$ cat config.mk
export PLATFORM = ihp-sg13g2
export DESIGN_NAME = systolic_2x2_ctrl
export DESIGN_NICKNAME = d
export VERILOG_FILES = /design/src/rtl/systolic_ctrl_pkg.sv /design/src/rtl/systolic_skew_feeder.sv /design/src/rtl/systolic_2x2_ctrl.sv
export SDC_FILE = /design/constraint.sdc
export NUM_CORES = 1
export LEC_CHECK = 0
export ABC_AREA = 1
export BUFFER_PORTS_ARGS = -buffer_cell sg13g2_buf_2
export CORE_MARGIN = 20
export CORE_UTILIZATION = 51
export CTS_BUF_LIST = sg13g2_buf_2
export DETAILED_ROUTE_END_ITERATION = 8
export GPL_ROUTABILITY_DRIVEN = 0
export GPL_TIMING_DRIVEN = 0
export MAX_ROUTING_LAYER = Metal4
export PLACE_DENSITY = 0.78
export RECOVER_POWER = 50
export SYNTH_ARGS = -nofsm -noshare
export SYNTH_HDL_FRONTEND = slang
export SYNTH_SLANG_ARGS = --single-unit
export TNS_END_PERCENT = 30
$ cat constraint.sdc
create_clock -name clk -period 4.2 [get_ports clk]
set_clock_uncertainty 0.1 [all_clocks]
set_input_delay 0.21 -clock clk [delete_from_list [all_inputs] [get_ports clk]]
set_output_delay 0.21 -clock clk [all_outputs]
set_load 0.02 [all_outputs]
$ cat src/rtl/systolic_ctrl_pkg.sv
// Shared state encoding, feed length and packed-lane indices for the 2x2
// systolic array sequencer.
package systolic_ctrl_pkg;

  typedef enum logic [2:0] {
    IDLE,
    CLR,
    FEED,
    DRAIN,
    OUT
  } state_e;

  localparam int FEED_CYCLES = 3;

  // Lane of element (row, col) inside cmd_a, cmd_b and res_c; lane 0 sits in the LSBs.
  localparam int LANE_00 = 0;
  localparam int LANE_01 = 1;
  localparam int LANE_10 = 2;
  localparam int LANE_11 = 3;

endpackage

$ cat src/rtl/systolic_skew_feeder.sv
// Diagonal skew table for the 2x2 array: maps the latched A/B operands and the
// upcoming feed index onto the four registered array edge operands.
module systolic_skew_feeder
  import systolic_ctrl_pkg::*;
#(
  parameter int DW = 8
) (
  input  logic            clk,
  input  logic            rst,
  input  logic            load_i,
  input  logic [1:0]      f_i,
  input  logic [4*DW-1:0] a_i,
  input  logic [4*DW-1:0] b_i,
  output logic [DW-1:0]   a0_o,
  output logic [DW-1:0]   a1_o,
  output logic [DW-1:0]   b0_o,
  output logic [DW-1:0]   b1_o
);

  logic [DW-1:0] a0_d, a1_d, b0_d, b1_d;
  logic [DW-1:0] a0_q, a1_q, b0_q, b1_q;

  function automatic logic [DW-1:0] lane(input logic [4*DW-1:0] m, input int idx);
    return m[idx*DW +: DW];
  endfunction

  // load_i/f_i describe the cycle about to start, so the registered feeds line up with FEED.
  always_comb begin
    // NOTE: every signal driven here gets a default first, so no path can infer a latch.
    a0_d = '0;
    a1_d = '0;
    b0_d = '0;
    b1_d = '0;
    if (load_i) begin
      case (f_i)
        2'd0: begin
          a0_d = lane(a_i, LANE_00);
          b0_d = lane(b_i, LANE_00);
        end
        2'd1: begin
          a0_d = lane(a_i, LANE_01);
          a1_d = lane(a_i, LANE_10);
          b0_d = lane(b_i, LANE_10);
          b1_d = lane(b_i, LANE_01);
        end
        2'd2: begin
          a1_d = lane(a_i, LANE_11);
          b1_d = lane(b_i, LANE_11);
        end
        default: ;
      endcase
    end
  end

  // NOTE: state is updated with non-blocking assignments so every flop samples pre-edge values.
  always_ff @(posedge clk or posedge rst) begin
    if (rst) begin
      a0_q <= '0;
      a1_q <= '0;
      b0_q <= '0;
      b1_q <= '0;
    end else begin
      a0_q <= a0_d;
      a1_q <= a1_d;
      b0_q <= b0_d;
      b1_q <= b1_d;
    end
  end

  assign a0_o = a0_q;
  assign a1_o = a1_q;
  assign b0_o = b0_q;
  assign b1_o = b1_q;

endmodule

$ cat src/rtl/systolic_2x2_ctrl.sv
// Sequencer for the 2x2 systolic multiply array: clear, skewed feed, drain, result.
// Optional DRAIN watchdog and res_err port enabled by SYSTOLIC_CTRL_TIMEOUT_EN.
module systolic_2x2_ctrl
  import systolic_ctrl_pkg::*;
#(
  parameter int DW        = 8,
  parameter int MIN_DRAIN = 2
`ifdef SYSTOLIC_CTRL_TIMEOUT_EN
  ,
  parameter int TIMEOUT_CYCLES = 64
`endif
) (
  input  logic            clk,
  input  logic            rst,
  input  logic            cmd_valid,
  output logic            cmd_ready,
  input  logic [4*DW-1:0] cmd_a,
  input  logic [4*DW-1:0] cmd_b,
  output logic            res_valid,
  input  logic            res_ready,
  output logic [8*DW-1:0] res_c,
`ifdef SYSTOLIC_CTRL_TIMEOUT_EN
  output logic            res_err,
`endif
  output logic            busy,
  output logic            arr_rst,
  output logic            arr_en,
  output logic [DW-1:0]   arr_a0,
  output logic [DW-1:0]   arr_a1,
  output logic [DW-1:0]   arr_b0,
  output logic [DW-1:0]   arr_b1,
  input  logic [2*DW-1:0] arr_c00,
  input  logic [2*DW-1:0] arr_c01,
  input  logic [2*DW-1:0] arr_c10,
  input  logic [2*DW-1:0] arr_c11,
  input  logic            arr_done
);

  localparam int RW = 2 * DW;
`ifdef SYSTOLIC_CTRL_TIMEOUT_EN
  localparam int D_MAX = (TIMEOUT_CYCLES > MIN_DRAIN) ? TIMEOUT_CYCLES : MIN_DRAIN;
`else
  localparam int D_MAX = MIN_DRAIN;
`endif
  localparam int DCW = $clog2(D_MAX + 2);
  localparam logic [DCW-1:0] D_MIN = DCW'(MIN_DRAIN);
  localparam logic [DCW-1:0] D_SAT = DCW'(D_MAX);
`ifdef SYSTOLIC_CTRL_TIMEOUT_EN
  localparam logic [DCW-1:0] D_TO  = DCW'(TIMEOUT_CYCLES);
`endif
  localparam logic [1:0] F_LAST = 2'(FEED_CYCLES - 1);

  state_e          state_q, state_d;
  logic [1:0]      f_q, f_d;
  logic [DCW-1:0]  d_q, d_d;
  logic [4*DW-1:0] a_q, a_d, b_q, b_d;
  logic            res_valid_q, res_valid_d;
  logic [8*DW-1:0] res_c_q, res_c_d;
  logic            err_q, err_d;
  logic            done_ok;

  // d counts DRAIN cycles including the current one, so the first DRAIN cycle has d=1.
  always_comb begin
    state_d     = state_q;
    f_d         = f_q;
    d_d         = d_q;
    a_d         = a_q;
    b_d         = b_q;
    res_valid_d = res_valid_q;
    res_c_d     = res_c_q;
    err_d       = err_q;
    done_ok     = arr_done && (d_q >= D_MIN);
    case (state_q)
      IDLE: begin
        if (cmd_valid) begin
          a_d     = cmd_a;
          b_d     = cmd_b;
          state_d = CLR;
        end
      end
      CLR: begin
        f_d     = '0;
        state_d = FEED;
      end
      FEED: begin
        if (f_q == F_LAST) begin
          f_d     = '0;
          d_d     = DCW'(1);
          state_d = DRAIN;
        end else begin
          f_d = f_q + 2'd1;
        end
      end
      DRAIN: begin
        if (d_q < D_SAT) d_d = d_q + DCW'(1);
        if (done_ok) begin
          res_c_d[LANE_00*RW +: RW] = arr_c00;
          res_c_d[LANE_01*RW +: RW] = arr_c01;
          res_c_d[LANE_10*RW +: RW] = arr_c10;
          res_c_d[LANE_11*RW +: RW] = arr_c11;
          res_valid_d = 1'b1;
          state_d     = OUT;
        end
`ifdef SYSTOLIC_CTRL_TIMEOUT_EN
        else if (d_q >= D_TO) begin
          res_c_d     = '0;
          err_d       = 1'b1;
          res_valid_d = 1'b1;
          state_d     = OUT;
        end
`endif
      end
      OUT: begin
        if (res_ready) begin
          res_valid_d = 1'b0;
          err_d       = 1'b0;
          d_d         = '0;
          state_d     = IDLE;
        end
      end
      default: state_d = IDLE;
    endcase
  end

  always_ff @(posedge clk or posedge rst) begin
    if (rst) begin
      state_q     <= IDLE;
      f_q         <= '0;
      d_q         <= '0;
      a_q         <= '0;
      b_q         <= '0;
      res_valid_q <= 1'b0;
      res_c_q     <= '0;
      err_q       <= 1'b0;
    end else begin
      state_q     <= state_d;
      f_q         <= f_d;
      d_q         <= d_d;
      a_q         <= a_d;
      b_q         <= b_d;
      res_valid_q <= res_valid_d;
      res_c_q     <= res_c_d;
      err_q       <= err_d;
    end
  end

  systolic_skew_feeder #(
    .DW (DW)
  ) u_feeder (
    .clk    (clk),
    .rst    (rst),
    .load_i (state_d == FEED),
    .f_i    (f_d),
    .a_i    (a_q),
    .b_i    (b_q),
    .a0_o   (arr_a0),
    .a1_o   (arr_a1),
    .b0_o   (arr_b0),
    .b1_o   (arr_b1)
  );

  assign cmd_ready = (state_q == IDLE);
  assign busy      = (state_q != IDLE);
  assign arr_rst   = (state_q == CLR);
  assign arr_en    = (state_q == FEED) || (state_q == DRAIN);
  assign res_valid = res_valid_q;
  assign res_c     = res_c_q;
`ifdef SYSTOLIC_CTRL_TIMEOUT_EN
  assign res_err   = err_q;
`else
  logic unused_err;
  assign unused_err = err_q;
`endif

endmodule

==> impl_metrics.ini, run 1 <==
[run_status]
status = complete, but fails checks
violations = max-fanout violations

[layout]
area_delta_synth_final_pct = 40.3
postLayoutCellArea_um2 = 17700
final_cells = 961
utilization = 0.746
layout.nets = 1088
antenna_cells = 0
drive_gt1_frac = 0.289

[sta]
finalMaxSlewViolations = 0
timing_worst_slew_pin_value_ps = 364
period_needed_ps = 2000
rsz0062_at_grt = no
setup_viol = 0
final.hold.worst_slack_ps = 107
finalCritPeriodShare = 0.476
maxSlewHeadroom = 0.855
hold_violations = 0
drv_fanout = 1
fmax_mhz = 500

[floorplan]
io_pins = 234
die_w_um = 197
dieArea_um2 = 38900
tapCellCount = 0
die_h_um = 197
rows = 40
start_util = 0.531
coreArea_um2 = 23700

[setup_path]
cp.arrival_ps = 2220
r2r_setup_slack_ps = 2200
worstPathRequired_ps = 4420
crit_path_start_kind = flip-flop
worstSetupEndpointType = flip-flop
cp_max_fo = 8
crit_type = reg -> reg
r2r_cells = 9

[global_route]
grt_max_degree = 17
grt-ovfl-total = 0
grt_pass1_vias = 6024
grt_pass1_wl_mm = 49.4
antenna_found_initial = 0
grtUsageTotal = 0.158

[power_and_ir_drop]
netSwitchingPower_mw = 1.67
pwr-share-seq = 0.558
p_leak_nw = 548
pwr-share-comb = 0.339
power_mw = 6.06
peakVddDrop_mv = 4.02
cell_internal_pwr_mw = 4.39
powerDensity_nw_per_um2 = 343
pwr-share-clk = 0.104
p_sw_frac = 0.276

[detailed_routing]
wirelength_mm = 33.7
firstDrtPassIters = 4
vias_per_cell = 5.79
drtAntennaViolNets = 0
wl_per_cell_um = 35.0
drc_errors = 0
vias = 5564
drtIter0Drc = 320

[logic_synthesis]
synthSimpleGateAreaFrac = 0.0765
syn_inst = 480
synth_comb_area_leader = multiplexers
synth_largest_area_cell = dfrbpq_1
syn_nets = 613
synth_seq_cells = 168
ys_seq_area_frac = 0.653
synth_xor_area_frac = 0
synth_mux_area_frac = 0.184
syn_area_per_cell_um2 = 26.3
synth_warnings = 1
ys_types = 20
synth.cell_area_um2 = 12600
synth_compound_area_frac = 0.0260
synth_top_area_frac = 0.653
synth_area_leaders = dfrbpq_1 (65%), mux2_1 (18%), nand3_1 (5.0%)

[clock_tree]
h-tree-depth = 5
clockBufferDepth = 3
cts_resized = 0
cts_tree = done
cts_buffers = 49
clkSlewWorstSetupHoldPaths_ps = 60
insertion_delay_ps = 450
postCtsSetupRepairBufs = 0
cts_sinks = 168
root_buffer = buf_2

[min_path]
hold_path_class = in -> async

[placement]
numPortBuffers = 233
placedCellCount = 772
hpwlAfterDp_mm = 23.0
placed_area_um2 = 15200

[flow_run]
drv_cap = 0
==> critical path, cell delays in order, from the launching register on <==
cell and delay (ps):
dfrbpq_1 230, inv_4 40, nor2_1 160, nand2_1 180, nor2_1 170, buf_8 120
buf_1 260, buf_8 160, buf_1 220, mux2_1 230
==> final timing paths <==
kind                            startpoint          endpoint
worst max-delay path            state_q[1]         res_c[36]
min in group clk                 res_valid         res_valid
max in group asynchronous              rst         res_c[25]
worst max register to register  state_q[1]         res_c[36]
worst min register to register   res_valid         res_valid
worst min-delay path                   rst  u_feeder.a1_o[7]
==> synth_stat cells <==
| master | number |
|---|---|
| inv_1 | 9 |
| a21oi_1 | 33 |
| nand4_1 | 1 |
| buf_4 | 5 |
| buf_16 | 2 |
| nand3_1 | 69 |
| buf_2 | 1 |
| nand2_1 | 13 |
| dfrbpq_1 | 168 |
| nand2_2 | 11 |
| mux2_1 | 128 |
| a22oi_1 | 1 |
| buf_8 | 22 |
| nor2_2 | 2 |
| nor3_2 | 1 |
| nand2b_1 | 6 |
| o21ai_1 | 2 |
| inv_2 | 2 |
| inv_4 | 1 |
| nor2_1 | 3 |
==> repair_timing <==
action	in CTS	in global routing
setup endpoints to repair	0	0
endpoints found under the hold margin	132	0
hold buffers	132	0
==> power by group through the flow <==
| stage | logic (mW) | registers (mW) | clock network [mW] |
|---|---|---|---|
| finish | 2.05 | 3.38 | 0.629 |
| global route | 2.19 | 3.42 | 0.702 |
| CTS | 2.06 | 3.37 | 0.618 |
| detailed placement | 1.97 | 3.40 | 0 |
| global placement | 1.84 | 3.41 | 0 |
| floorplan | 1.06 | 3.57 | 0 |
==> state kept, by name (all words and copies together), names as in the netlist, 3 cells and up <==
| signal | count |
|---|---|
| res_c | 64 |
| b_q | 32 |
| a_q | 32 |
| u_feeder.b0_o | 8 |
| u_feeder.a1_o | 8 |
| u_feeder.a0_o | 8 |
| state_q | 3 |
| u_feeder.b1_o | 8 |
==> routing by layer <==
| metal | global-route usage | routed length, µm | share of wire | up-vias |
|---|---|---|---|---|
| Metal1 | - | - | - | 2784 |
| Metal2 | 0.291 | 18000 | 0.54 | 2679 |
| Metal3 | 0.177 | 15000 | 0.45 | 101 |
| Metal4 | 0.00194 | 626 | 0.019 | 0 |
| Metal5 | - | 0 | 0 | - |
==> placed cells by master (no fill, tap or decap) <==
cell	synthesis	final
a22oi_1	1	1
nand2b_1	6	6
nand2_2	11	7
dlygate4sd3_1	0	132
buf_2	1	240
o21ai_1	2	2
dfrbpq_1	168	168
nand2_1	13	17
buf_1	0	102
buf_8	22	22
nand4_1	1	1
nor3_2	1	1
buf_16	2	2
a21oi_1	33	33
mux2_1	128	128
buf_4	5	5
inv_4	1	1
nor2_1	3	5
nand3_1	69	69
inv_1	9	19
==> cell type report <==
cell class | instances | area (µm²)
plain buffers | 30 | 689
clock buffers | 49 | 445
clock inverters | 8 | 43.5
fillers | 906 | 6040
inverters | 12 | 70.8
multi-input cells | 270 | 3590
flip-flops and latches | 168 | 8230
repair buffers | 424 | 4620
==> kinds of logic (layout without fill, tap and decap cells) <==
logic type / after synthesis / count (layout)
multiplexers: 128 / 128
AO/OA/AOI/OAI: 36 / 36
flip-flops: 168 / 168
buffers and inverters: 42 / 523
AND/OR/NAND/NOR: 106 / 106
==> per-stage QoR <==
step	setup TNS [ps]	worst slack, ps
after floorplan	0	826
after global placement	-6420	-82.8
after detailed placement	0	2420
after CTS	0	2370
after global routing	0	2060
final	0	2200
Power figures use the tool's default switching activity.
==> run 2: changes to the inputs <==
ABC_AREA = 0   (was 1)
CORE_UTILIZATION = 47   (was 51)
PLACE_DENSITY = 0.76   (was 0.78)
clock period = 1.81 ns   (was 4.2 ns; I/O delays follow)
==> impl_metrics.ini, run 2 <==
[clock_tree]
cts_sinks = 168
clockBufferDepth = 3
root_buffer = buf_2
cts_buffers = 49
insertion_delay_ps = 450
h-tree-depth = 5
cts_tree = done
clkSlewWorstSetupHoldPaths_ps = 70

[detailed_routing]
drc_errors = 0
vias = 5428
drtAntennaViolNets = 0
wl_per_cell_um = 35.2
drtIter0Drc = 270
vias_per_cell = 5.84
firstDrtPassIters = 4
wirelength_mm = 32.7

[floorplan]
die_w_um = 202
tapCellCount = 0
dieArea_um2 = 40800
io_pins = 234
rows = 42
die_h_um = 202
coreArea_um2 = 25700
start_util = 0.480

[logic_synthesis]
ys_seq_area_frac = 0.668
synth_seq_cells = 168
synth_top_area_frac = 0.668
ys.flop_type = dfrbpq_1
syn_nets = 580
ys_types = 26
synth_most_common_cell = dfrbpq_1
syn_inst = 447
synth_warnings = 1
synth_largest_area_cell = dfrbpq_1
synth.cell_area_um2 = 12300
synth_area_leaders = dfrbpq_1 (67%), mux2_1 (19%), a22oi_1 (3.1%)
syn_area_per_cell_um2 = 27.6
synth_common_cells = dfrbpq_1 (168), mux2_1 (129), nor2_1 (38), a22oi_1 (35), buf_2 (10)

[global_route]
grt-ovfl-total = 0
grt_max_degree = 17
grt_pass1_vias = 6001
grt_pass1_wl_mm = 48.1
grtUsageTotal = 0.146
antenna_found_initial = 0

[setup_path]
r2r_end = res_c[34]
cp.buffers_inverters = 9
cp.depth = 13
path_delay_family = buffers and inverters
crit_type = reg -> reg
cp_max_fo = 8
cp.arrival_ps = 1980
worstSetupEndpointType = flip-flop
crit_path_start_kind = flip-flop
r2r_cells = 13
reg2reg_from = state_q[2]
slowest_stage = dfrbpq_2
worstPathRequired_ps = 2050
slowest_delay_ps = 210
crit_chain = buf_16 > buf_4 > nor2b_2 > buf_8 > buf_4 > and2_2 > and3_2 > buf_8 > buf_16 > buf_8 > buf_16 > buf_4 > mux2_1
r2r_setup_slack_ps = 70

[power_and_ir_drop]
netSwitchingPower_mw = 3.79
peakVddDrop_mv = 9.69
cell_internal_pwr_mw = 10.3
pwr-share-clk = 0.102
powerDensity_nw_per_um2 = 800
pwr-share-seq = 0.567
p_sw_frac = 0.270
power_mw = 14.0
p_leak_nw = 680
pwr-share-comb = 0.331

[placement]
placedCellCount = 737
placed_area_um2 = 14900
hpwlAfterDp_mm = 22.0
numPortBuffers = 233

[run_status]
status = complete, but fails checks
violations = max-fanout violations

[sta]
finalMaxSlewViolations = 0
period_needed_ps = 1740
finalCritPeriodShare = 0.963
rsz0062_at_grt = no
drv_fanout = 1
final.hold.worst_slack_ps = 66.9
fmax_mhz = 574
maxSlewHeadroom = 0.901
hold_violations = 0
timing_worst_slew_pin_value_ps = 248
setup_viol = 0

[layout]
final_cells = 929
largest_reg_flops = 64
layout.nets = 1056
fillers = 1077
drive_gt1_frac = 0.312
area_delta_synth_final_pct = 42.5
antenna_cells = 0
layout_common_cells = buf_2 (253), dfrbpq_1 (167), dlygate4sd3_1 (134), mux2_1 (129), buf_1 (88)
postLayoutCellArea_um2 = 17600
final_common_cell = buf_2
utilization = 0.684

[min_path]
hold_path_class = in -> async

[flow_run]
drv_cap = 0
run 2: per-stage QoR:
stage	TNS, ps	setup slack, ps
3_5_place_dp	-22210	-573
6_report	0	67.6
4_1_cts	0	0.546
5_1_grt	0	6.04
2_1_floorplan	0	533
3_3_place_gp	0	311
run 2: routing by layer:
layer   wire length, µm  global-route usage  vias up
Metal5                0                   -        -
Metal3            14300               0.164      115
Metal1                -                   -     2672
Metal2            17400               0.261     2641
Metal4              952             0.00667        0
run 2: how the worst max path moves through the flow:
stage                    start         to  slack, ps
finish              state_q[2]  res_c[34]         70
CTS                 state_q[0]    b_q[12]        0.5
floorplan           state_q[2]  res_c[31]        530
detailed placement  state_q[2]  res_c[43]       -570
global placement           rst    b_q[15]        310
global route        state_q[2]  res_c[35]          6
run 2: kinds of logic (layout without fill, tap and decap cells):
family / after synthesis / after routing / share of synthesized area
buffers and inverters: 36 / 518 / 0.0559
flip-flops: 168 / 168 / 0.668
AO/OA/AOI/OAI: 50 / 50 / 0.0436
multiplexers: 129 / 129 / 0.190
AND/OR/NAND/NOR: 62 / 62 / 0.0408
XOR/XNOR: 2 / 2 / 0.00235
run 2: tightest hold or removal path, cell delays in order:
cell and delay (ps):
buf_1 70, inv_4 30, buf_1 130, buf_1 160
run 2: cell type report:
type	instances	area [µm²]	share of cell area
Sequential cell	168	8230	0.469
Multi-Input combinational cell	243	3410	0.194
Buffer	31	662	0.0377
Timing Repair Buffer	425	4740	0.270
Inverter	5	32.7	0.00186
Clock inverter	8	43.5	0.00248
Clock buffer	49	445	0.0253
run 2: what timing repair did:
action | CTS | global route
pin swaps | 0 | 1
endpoints found under the setup margin | 101 | 112
setup buffers | 0 | 1
resized for setup | 17 | 10
endpoints found under the hold margin | 134 | 1
hold buffers | 133 | 1
run 2: power groups by stage:
stage	clock network [mW]	registers, mW	logic, mW
2_1_floorplan	0	8.37	2.25
3_3_place_gp	0	7.95	4.10
6_report	1.44	7.97	4.64
5_1_grt	1.61	8.07	4.97
4_1_cts	1.42	7.93	4.60
3_5_place_dp	0	8.02	4.33
==> run 3: changes to the inputs <==
CELL_PAD_IN_SITES_DETAIL_PLACEMENT = 1   (was unset)
CELL_PAD_IN_SITES_GLOBAL_PLACEMENT = 1   (was unset)
CORE_ASPECT_RATIO = 1.75   (was unset)
CORE_UTILIZATION = 39   (was 47)
==> impl_metrics.ini, run 3 (synthesized netlist as in run 2, its figures left out) <==
[floorplan]
io_pins = 234
tapCellCount = 0
rows = 61
coreArea_um2 = 30900
dieArea_um2 = 48000
start_util = 0.399
die_h_um = 275
die_w_um = 174

[clock_tree]
cts_tree = done
clockBufferDepth = 3
h-tree-depth = 5
insertion_delay_ps = 430
clkSlewWorstSetupHoldPaths_ps = 70
root_buffer = buf_2
cts_buffers = 49
cts_sinks = 168

[power_and_ir_drop]
p_leak_nw = 907
powerDensity_nw_per_um2 = 809
peakVddDrop_mv = 9.70

[global_route]
grt_pass1_wl_mm = 52.4
grt-ovfl-total = 0
antenna_found_initial = 0
grt_max_degree = 17
grtUsageTotal = 0.138
grt_pass1_vias = 6082

[placement]
preCtsSetupSlack_ps = -582
numPortBuffers = 233
placedCellCount = 735
hpwlAfterDp_mm = 24.1

[layout]
drive_gt1_frac = 0.297
layout.nets = 1053
regArea_um2 = 8230
area_delta_synth_final_pct = 42.1
largest_reg_flops = 64
multiInputGateArea_um2 = 3410
final_common_cell = buf_2
final_cells = 926
utilization = 0.568
layout_common_cells = buf_2 (237), dfrbpq_1 (167), dlygate4sd3_1 (133), mux2_1 (129), buf_1 (101)
antenna_cells = 0
fillers = 1844

[setup_path]
reg2reg_from = state_q[2]
worstSetupEndpointType = flip-flop
crit_type = reg -> reg
slowest_delay_ps = 210
cp.arrival_ps = 1950
worstPathRequired_ps = 2020
crit_chain = buf_16 > buf_4 > nor2b_2 > buf_8 > buf_4 > and2_2 > and3_2 > buf_8 > buf_16 > buf_8 > buf_16 > buf_4 > mux2_1
crit_path_start_kind = flip-flop
cp.buffers_inverters = 9
path_delay_family = buffers and inverters
cp_max_fo = 8
crit_start = state_q[2]
slowest_stage = dfrbpq_2

[detailed_routing]
drc_errors = 0
vias = 5468
drtAntennaViolNets = 0
vias_per_cell = 5.90
drtIter0Drc = 251
wl_per_cell_um = 38.8
firstDrtPassIters = 4
wirelength_mm = 35.9

[min_path]
min_from = res_ready
hold_path_class = in -> reg

[sta]
finalCritPeriodShare = 0.962
period_needed_ps = 1740
fmax_mhz = 574
rsz0062_at_grt = no
setup_viol = 0
finalMaxSlewViolations = 0
maxSlewHeadroom = 0.902
setup_slack_ps = 68.3
timing_worst_slew_pin_value_ps = 245
drv_fanout = 1
hold_violations = 0

[flow_run]
drv_cap = 0

[run_status]
status = complete, but fails checks
violations = max-fanout violations
[run 3: changes by cell type in the layout (fill, tap and decap cells not counted), sizes merged]
cell and change:
buf -2, dlygate4sd3 -1
[run 3: where the power goes]
group,switching (mW),internal [mW]
clock,0.948,0.550
sequential,0.611,7.35
combinational,2.41,2.32
[run 3: stage by stage]
step	power, mW	setup TNS [ps]	hold WS (ps)	cell area [µm²]
after floorplan	10.6	0	62.6	12300
after global placement	12.1	0	136	14400
after detailed placement	12.4	-20950	145	14800
after CTS	14.1	0	2.06	17600
after global routing	14.8	0	34.4	17500
final	14.2	0	80.2	17500
[run 3: worst reg2reg max path: stages (launching register included)]
cell	delay [ps]
dfrbpq_2	210
buf_16	70
buf_4	90
nor2b_2	60
buf_8	80
buf_4	100
and2_2	120
and3_2	160
buf_8	90
buf_16	70
buf_8	100
buf_16	80
buf_4	120
mux2_1	180
[run 3: layout make-up]
| cell class | count | area share |
|---|---|---|
| Multi-Input combinational cell | 243 | 0.195 |
| Sequential cell | 168 | 0.470 |
| Clock buffer | 49 | 0.0254 |
| Inverter | 5 | 0.00186 |
| Timing Repair Buffer | 422 | 0.268 |
| Clock inverter | 8 | 0.00248 |
| Buffer | 31 | 0.0378 |
[run 3: repair_timing]
item / in CTS / in global routing
resized for setup: 21 / 8
endpoints found under the setup margin: 126 / 96
pin swaps: 0 / 1
hold endpoints to repair: 134 / 1
hold buffers: 132 / 1
setup buffers: 0 / 1
[run 3: final timing paths]
kind	to	slack, ps	depth (start not counted)
max	res_c[31]	70	13
min	res_valid	80	3
max reg2reg	res_c[31]	70	13
min reg2reg	u_feeder.b0_o[3]	210	2
max in group asynchronous	res_c[43]	630	7
min in group asynchronous	u_feeder.a0_o[3]	130	4
[run 3: metal layers]
metal / wire length, µm / GRT usage / share of wire / vias up
Metal5: 0 / - / 0 / -
Metal4: 851 / 0.00186 / 0.024 / 0
Metal3: 14700 / 0.140 / 0.41 / 92
Metal2: 20400 / 0.271 / 0.57 / 2703
Metal1: - / - / - / 2673
